<file path="src/rtl/tdm_demux2.sv">
// Two-channel bit-interleaved TDM receiver: rebuilds one W-bit word per
// channel from a sync-framed serial stream and holds one frame for a valid/ready consumer.
module tdm_demux2 #(
    parameter int W = 4
) (
    input  logic         clk,
    input  logic         rst_n,
    input  logic         in_valid,
    input  logic         in_sync,
    input  logic         in_bit,
    output logic         out_valid,
    input  logic         out_ready,
    output logic [W-1:0] out_a,
    output logic [W-1:0] out_b,
    output logic         overrun,
    output logic         sync_err,
    input  logic         clr_err
);

    localparam int CW = ($clog2(2 * W) > 0) ? $clog2(2 * W) : 1;
    localparam logic [CW-1:0] LAST = CW'(2 * W - 1);

    typedef enum logic {
        HUNT,
        SHIFT
    } state_t;

    state_t        r_state;
    logic [CW-1:0] r_slot;
    logic [W-1:0]  r_a;
    logic [W-1:0]  r_b;
    logic [W-1:0]  r_out_a;
    logic [W-1:0]  r_out_b;
    logic          r_valid;
    logic          r_overrun;
    logic          r_sync_err;

    logic [CW-1:0] w_slot;
    logic          w_cap;
    logic          w_done;
    logic          w_resync;
    logic          w_load;
    logic          w_drop;
    logic [W-1:0]  w_a_next;
    logic [W-1:0]  w_b_next;

    // A sync beat always lands in slot 0, whatever the current slot is.
    assign w_slot   = in_sync ? '0 : r_slot;
    assign w_cap    = in_valid && (in_sync || r_state == SHIFT);
    assign w_done   = in_valid && !in_sync && r_state == SHIFT && r_slot == LAST;
    assign w_resync = in_valid && in_sync && r_state == SHIFT;
    assign w_load   = w_done && (!r_valid || out_ready);
    assign w_drop   = w_done && r_valid && !out_ready;

    always_comb begin
        w_a_next = r_a;
        w_b_next = r_b;
        if (w_cap) begin
            for (int k = 0; k < W; k++) begin
                if (w_slot == CW'(2 * k))
                    w_a_next[W-1-k] = in_bit;
                if (w_slot == CW'(2 * k + 1))
                    w_b_next[W-1-k] = in_bit;
            end
        end
    end

    always_ff @(posedge clk or negedge rst_n) begin
        if (!rst_n) begin
            r_state    <= HUNT;
            r_slot     <= '0;
            r_a        <= '0;
            r_b        <= '0;
            r_out_a    <= '0;
            r_out_b    <= '0;
            r_valid    <= 1'b0;
            r_overrun  <= 1'b0;
            r_sync_err <= 1'b0;
        end else begin
            if (w_cap) begin
                r_a <= w_a_next;
                r_b <= w_b_next;
            end

            if (in_valid) begin
                if (in_sync) begin
                    r_state <= SHIFT;
                    r_slot  <= CW'(1);
                end else if (r_state == SHIFT) begin
                    if (r_slot == LAST) begin
                        r_state <= HUNT;
                        r_slot  <= '0;
                    end else begin
                        r_slot <= r_slot + CW'(1);
                    end
                end
            end

            // Completed words come from the next-value bus so the last bit is included.
            if (w_load) begin
                r_valid <= 1'b1;
                r_out_a <= w_a_next;
                r_out_b <= w_b_next;
            end else if (r_valid && out_ready) begin
                r_valid <= 1'b0;
            end

            if (w_drop)
                r_overrun <= 1'b1;
            else if (clr_err)
                r_overrun <= 1'b0;

            if (w_resync)
                r_sync_err <= 1'b1;
            else if (clr_err)
                r_sync_err <= 1'b0;
        end
    end

    assign out_valid = r_valid;
    assign out_a     = r_out_a;
    assign out_b     = r_out_b;
    assign overrun   = r_overrun;
    assign sync_err  = r_sync_err;

endmodule

</file>
<file path="config.mk">
export PLATFORM = asap7
export DESIGN_NAME = tdm_demux2
export DESIGN_NICKNAME = d
export VERILOG_FILES = /design/src/rtl/tdm_demux2.sv
export SDC_FILE = /design/constraint.sdc
export NUM_CORES = 1
export LEC_CHECK = 0
export BUFFER_PORTS_ARGS = -buffer_cell BUFx2_ASAP7_75t_R
export CAP_MARGIN = 20
export CORE_ASPECT_RATIO = 0.75
export CORE_MARGIN = 1.5
export CORE_UTILIZATION = 41
export CORNER = TC
export CTS_BUF_LIST = BUFx16f_ASAP7_75t_R
export DETAILED_ROUTE_END_ITERATION = 10
export GPL_TIMING_DRIVEN = 0
export PLACE_DENSITY = 0.65
export SLEW_MARGIN = 20
export SYNTH_ARGS = -nofsm -noshare
export SYNTH_HDL_FRONTEND = slang
export SYNTH_SLANG_ARGS = --single-unit
</file>
<file path="constraint.sdc">
# times in ps, capacitances in fF
create_clock -name clk -period 276 [get_ports clk]
set_input_delay 13.8 -clock clk [delete_from_list [all_inputs] [get_ports clk]]
set_output_delay 13.8 -clock clk [all_outputs]
set_load 2 [all_outputs]
</file>
==> results of run 1 <==
-- worst max-delay path: stages (launching register included) --
cell and delay [ps]:
DFFASRHQNx1 77, OR2x4 45, OR5x1 48, BUFx6f 25
NAND2x1 13, OA31x2 30
-- how the worst min path moves through the flow --
stage / from / endpoint / slack [ps] / cells past startpoint
global placement: clr_err / overrun / 29 / 2
global route: clr_err / overrun / 4 / 3
CTS: clr_err / overrun / 3 / 3
finish: clr_err / overrun / 4 / 3
floorplan: rst_n / out_a[0] / -7 / 0
detailed placement: clr_err / overrun / 29 / 2
-- registers in the layout, indices dropped and copies added (netlist names) --
signal / count
r_b: 3
out_valid: 1
r_a: 4
r_slot: 3
out_b: 4
sync_err: 1
out_a: 4
r_state: 1
overrun: 1
-- final cells by class --
cell class | instances | area share
buffer | 6 | 0.0277
tap | 40 | 0.0541
inverter | 24 | 0.0494
sequential | 22 | 0.387
clock inverter | 1 | 0.00271
timing repair buffer | 18 | 0.0609
tie | 22 | 0.0447
multi-input combinational | 65 | 0.329
clock buffer | 3 | 0.0447
-- metal layers --
metal / part of all wire / vias to the layer above / global-route usage
M7: 0 / - / 0
M5: 0.029 / 0 / 0.0110
M2: 0.41 / 683 / 0.0999
M6: 0 / 0 / 0
M4: 0.081 / 11 / 0.0237
M1: - / 458 / -
M3: 0.47 / 47 / 0.0818
-- cell usage in the layout, fill, tap and decap left out, types with 4 or more instances in the layout --
| cell type | instances |
|---|---|
| INVx1 | 23 |
| AND2x2 | 4 |
| TIEHIx1 | 22 |
| NOR2x1 | 4 |
| OR3x1 | 6 |
| OA21x2 | 9 |
| OAI21x1 | 4 |
| NAND2x1 | 6 |
| BUFx2 | 21 |
| OR2x2 | 4 |
| DFFASRHQNx1 | 22 |
-- per-stage QoR --
step / power, mW / util / hold WS, ps / cells / worst slack (ps)
floorplan: 0.311 / - / -7.36 / 139 / 32.5
global placement: 0.346 / 0.505 / 28.8 / 194 / 24.5
detailed placement: 0.349 / 0.505 / 28.6 / 194 / 22.0
CTS: 0.463 / 0.536 / 3.43 / 201 / 17.9
global route: 0.476 / 0.536 / 4.26 / 201 / 11.8
finish: 0.459 / 0.536 / 3.87 / 201 / 16.9
-- where the power goes --
group	internal (mW)	leakage (nW)	switching, mW
logic	0.0925	9.21	0.0871
registers	0.144	3.90	0.0236
clock network	0.0763	1.59	0.0355
total	0.313	14.7	0.146
-- logic make-up (layout without fill, tap and decap cells) --
group	Yosys count	after routing	synth area share
other	1	22	0.00255
buffers and inverters	30	52	0.0970
AND/OR/NAND/NOR	38	38	0.218
AO/OA/AOI/OAI	27	27	0.196
flip-flops	22	22	0.487
==> flow_summary_export.csv, run 1 <==
group,metric,value,unit
finish,area_delta_synth_final,25.8,%
sta,finalCritPeriodShare,0.939,
floorplanning,die_h,8.60,um
detailed_routing,vias,1199,
finish,fill_cells,217,
finish,regArea,8.34,um2
clock_tree,numCtsBuffers,3,
sta,skew,2.06,ps
logic_synthesis,yosysUniqueCellTypes,31,
logic_synthesis,ys_top_cells_by_count,"23 x INVx1, 22 x DFFASRHQNx1, 9 x OA21x2",
logic_synthesis,asyncSetResetFlopFracSynth,1.00,
detailed_routing,initialDrtViolationCount,46,
finish,multi_input_area,7.09,um2
setup_path,r2r-end,"out_a[2]",
place,hpwl,230,um
clock_tree,path_clk_slew,11,ps
place,io_buffers,15,
finish,num_antenna_cells,0,
detailed_routing,vias_per_cell,5.97,
sta,slew_headroom,0.692,
logic_synthesis,synth-seq-cells,22,
finish,final_cell_area,21.5,um2
setup_path,crit_required,294,ps
setup_path,cp.arrival,277,ps
logic_synthesis,synthTopCellsByArea,"DFFASRHQNx1 49%, INVx1 5.9%, OA21x2 5.4%",
sta,fmax,3860,MHz
sta,period_needed,259,ps
setup_path,rr_worst_depth,5,
power_and_ir_drop,leakage,14.7,nW
floorplanning,core-area,40.2,um2
detailed_routing,avgRoutedWirePerCell,1.54,um
setup_path,endpoint_kind,"register",
clock_tree,tritoncts,"built",
clock_tree,cts_buffer_depth,2,
logic_synthesis,syn_avg_cell_area,0.145,um2
clock_tree,holdBufCountCts,3,
logic_synthesis,synth_top_cell_area_share,0.487,
global_route,gr-total-overflow,0,
place,gp_congestion,0.494,
setup_path,endpoint,"out_a[2]",
clock_tree,clock_latency,37,ps
floorplanning,chipWidth,10.5,um
setup_path,crit_start,"r_state",
clock_tree,cts_root_buf,"BUFx16f",
logic_synthesis,synth_top_area_cell,"DFFASRHQNx1",
detailed_routing,drc,0,
floorplanning,io_pins,18,
floorplanning,placementRows,20,
detailed_routing,wl_m4,25,um
sta,rsz0062_at_grt,"no",
detailed_routing,detail_route.first_pass.iterations,2,
detailed_routing,m3WireLength,145,um
detailed_routing,ant_nets,0,
job,cap_violations,0,
floorplanning,start_util,0.426,
sta,hold_viol,0,
clock_tree,clock-sinks,22,
global_route,grt_max_degree,23,
detailed_routing,wl_m2,127,um
worst_hold_path,min_path_type,"primary input to register",
global_route,first_global_vias,1103,
sta,drv_slew,0,
finish,fin_nets,169,
logic_synthesis,synth_area,17.1,um2
setup_path,crit_type,"register to register",
detailed_routing,totalWireLength,309,um
clock_tree,htreeDepth,1,
sta,tns,0,ps
status,status,"finished clean",
floorplanning,dieArea,90.0,um2
setup_path,reg2reg_slack,17,ps
power_and_ir_drop,power_density,21300,nW/um2
logic_synthesis,yosysWarnings,1,
global_route,track_usage,0.0441,
clock_tree,cts_setup_buffers,0,
finish,drive_above_1_share,0.366,
logic_synthesis,syn_inst,118,
setup_path,cp-start-kind,"register",
logic_synthesis,synth_most_common_cell,"INVx1",
power_and_ir_drop,vdd_ir_drop_max,7.96,mV
setup_path,r2r-start,"r_state",
clock_tree,ctsResizeCount,0,
sta,setup_viol,0,
place,place_area,20.3,um2
logic_synthesis,synth-main-ff-cell,"DFFASRHQNx1",
setup_path,cp_max_fo,9,
global_route,grt_pass1_wl,523,um
sta,tightest_slew,98.7,ps
logic_synthesis,ys_seq_area_frac,0.487,
No activity file was read; power rests on OpenSTA's default activity.
==> inputs of run 2 (changes only) <==
ABC_AREA = 1   (was default)
==> run 2 against run 1 <==
Compared with the run above:
- worst setup slack better by 6.5 ps
- sequential cell count is the same
- core utilization up 0.23 points
- total power down 23%
- sequential share of layout area decreased by 0.44 points
- design area increased by 1.2%
- worst hold slack got worse by 1.9 ps
- synthesized area rose by 1.9%
- fmax up 2.6%
- clock skew decreased by 0.95 ps
- global-route usage fell by 0.18 points
- critical endpoint is now out_b[0]
- largest power group is now registers
==> flow_summary_export.csv, run 2 <==
group,metric,value,unit
status,status,"finished clean",
setup_path,crit_type,"register to register",
clock_tree,clock-sinks,22,
sta,hold_viol,0,
global_route,grt_max_degree,23,
floorplanning,chipWidth,10.5,um
detailed_routing,totalWireLength,299,um
global_route,first_global_vias,1105,
sta,finalCritPeriodShare,0.915,
logic_synthesis,synth_comb_area_leader,"simple AND/OR/NAND/NOR gates",
logic_synthesis,synthAdderAreaFrac,0,
logic_synthesis,asyncSetResetFlopFracSynth,1.00,
power_and_ir_drop,swShare,0.329,
sta,tightest_slew,97.4,ps
logic_synthesis,ys_top_cells_by_count,"31 x INVx1, 22 x DFFASRHQNx1, 18 x AOI21x1",
clock_tree,path_clk_slew,11,ps
floorplanning,dieArea,91.1,um2
floorplanning,core-area,40.5,um2
global_route,gr-total-overflow,0,
setup_path,endpoint_kind,"register",
place,gp_congestion,0.488,
power_and_ir_drop,power.internal,0.237,mW
place,hpwl,236,um
power_and_ir_drop,leakage,13.7,nW
setup_path,path_delay_family,"simple AND/OR/NAND/NOR gates",
finish,mostFrequentLayoutCell,"INVx1",
setup_path,critPathSlowestCell,"DFFASRHQNx1",
finish,final_cell_area,21.8,um2
logic_synthesis,ys_seq_area_frac,0.478,
logic_synthesis,synth_area,17.5,um2
sta,skew,1.11,ps
floorplanning,die_h,8.65,um
logic_synthesis,synthTopCellsByArea,"DFFASRHQNx1 48%, AOI21x1 12%, INVx1 7.8%",
logic_synthesis,synth_top_cell_area_share,0.478,
logic_synthesis,yosysUniqueCellTypes,19,
finish,area_delta_synth_final,24.9,%
logic_synthesis,synth_most_common_cell,"INVx1",
clock_tree,cts_buffer_depth,2,
clock_tree,tritoncts,"built",
logic_synthesis,yosysWarnings,1,
power_and_ir_drop,vdd_ir_drop_max,5.75,mV
floorplanning,io_pins,18,
power_and_ir_drop,comb_power_share,0.300,
detailed_routing,vias,1180,
global_route,track_usage,0.0423,
setup_path,cp_max_fo,9,
logic_synthesis,synth-compound-area-share,0.210,
sta,tns,0,ps
finish,fin_nets,173,
finish,utilization,0.538,
setup_path,cp_num_buf_inv,1,
clock_tree,numCtsBuffers,3,
setup_path,cp.arrival,270,ps
logic_synthesis,syn_inst,123,
power_and_ir_drop,sequentialPowerShare,0.383,
setup_path,crit_required,293,ps
power_and_ir_drop,power_frac_clock,0.316,
setup_path,cp-start-kind,"register",
detailed_routing,drc,0,
clock_tree,clock_latency,36,ps
sta,setup_viol,0,
detailed_routing,vias_per_cell,5.76,
finish,num_antenna_cells,0,
global_route,grt_pass1_wl,501,um
sta,fmax,3960,MHz
power_and_ir_drop,p_switching,0.116,mW
logic_synthesis,syn_avg_cell_area,0.142,um2
finish,fill_cells,217,
floorplanning,start_util,0.431,
finish,final_cell_mix,"31 x INVx1, 22 x DFFASRHQNx1, 22 x TIEHIx1",
sta,drv_slew,0,
setup_path,critPathMaxStageDelay,70,ps
detailed_routing,detail_route.first_pass.iterations,3,
finish,drive_above_1_share,0.188,
clock_tree,cts_root_buf,"BUFx16f",
place,io_buffers,16,
power_and_ir_drop,power_density,16200,nW/um2
logic_synthesis,synth_top_area_cell,"DFFASRHQNx1",
logic_synthesis,synth-seq-cells,22,
sta,rsz0062_at_grt,"no",
floorplanning,placementRows,20,
detailed_routing,avgRoutedWirePerCell,1.46,um
detailed_routing,initialDrtViolationCount,16,
setup_path,crit_chain,"INVx1, NAND2x2, NOR2x2, NAND2x2, NOR2x2, NAND2x1, OAI21x1",
clock_tree,ctsResizeCount,0,
job,cap_violations,0,
worst_hold_path,min_path_type,"primary input to register",
detailed_routing,ant_nets,0,
logic_synthesis,synth-xor-area-share,0,
clock_tree,htreeDepth,1,
clock_tree,holdBufCountCts,1,
logic_synthesis,synth-main-ff-cell,"DFFASRHQNx1",
sta,period_needed,253,ps
place,place_area,20.7,um2
logic_synthesis,post_synth_and_or_nand_nor_area_fraction,0.216,
clock_tree,cts_setup_buffers,0,
sta,slew_headroom,0.696,
[run 2: changes by cell type in the layout (fill, tap and decap cells not counted), moves of 4 or more]
cell	change
BUFx2	-4
AOI21x1	+16
OAI21x1	+5
AND3x1	+5
OR2x2	-4
NAND3x1	+7
OA21x2	-8
INVx1	+8
NAND2x1	+5
[run 2: area by class of cell]
type / count / area (um2) / share of cell area
Clock inverter: 1 / 0.0583 / 0.00268
Tie cell: 22 / 0.962 / 0.0441
Timing Repair Buffer: 17 / 1.24 / 0.0569
Multi-Input combinational cell: 66 / 7.44 / 0.341
Sequential cell: 22 / 8.34 / 0.383
Buffer: 1 / 0.146 / 0.00669
Clock buffer: 3 / 0.962 / 0.0441
Inverter: 33 / 1.49 / 0.0682
Tap cell: 40 / 1.17 / 0.0535
[run 2: path summary, 6_finish.rpt]
| path | from | to | slack (ps) | cells after the start |
|---|---|---|---|---|
| worst max-delay path | r_state | out_b[0] | 23 | 7 |
| worst min-delay path | in_bit | out_b[0] | 2 | 3 |
| worst max register to register | r_state | out_b[0] | 23 | 7 |
| worst min register to register | out_b[0] | out_b[0] | 57 | 1 |
| max in group asynchronous | rst_n | r_a[2] | 248 | 2 |
| min in group asynchronous | rst_n | sync_err | 6 | 2 |
[run 2: cell families (layout without fill, tap and decap cells)]
logic type,after synthesis,after routing
flip-flops,22,22
other,1,22
AND/OR/NAND/NOR,34,34
AO/OA/AOI/OAI,32,32
buffers and inverters,34,55
[run 2: worst reg2reg max path, stage delays in order, from the launching register on]
cell,delay [ps]
DFFASRHQNx1,70
INVx1,28
NAND2x2,20
NOR2x2,28
NAND2x2,21
NOR2x2,33
NAND2x1,23
OAI21x1,10
[run 2: through the flow]
step | total power [mW] | hold slack, ps | cells | setup slack [ps]
after CTS | 0.356 | 2.39 | 205 | 24.8
after global placement | 0.242 | 31.8 | 200 | 21.4
after floorplan | 0.217 | -7.36 | 144 | 38.8
final | 0.353 | 1.98 | 205 | 23.4
after global routing | 0.364 | 3.23 | 205 | 15.8
after detailed placement | 0.244 | 32.1 | 200 | 19.0
[run 2: routing by layer]
metal / GRT usage / wire length (um) / up-vias
M1: - / - / 446
M2: 0.0952 / 126 / 667
M3: 0.0784 / 139 / 59
M4: 0.0231 / 26 / 8
M5: 0.0110 / 7 / 0
M6: 0 / 0 / 0
M7: 0 / 0 / -
[run 2: power by group through the flow]
stage / registers (mW) / clock network (mW) / logic [mW]
after floorplan: 0.136 / 0 / 0.0812
final: 0.135 / 0.112 / 0.106
after global routing: 0.137 / 0.115 / 0.113
after global placement: 0.137 / 0 / 0.106
after detailed placement: 0.137 / 0 / 0.107
after CTS: 0.136 / 0.113 / 0.108
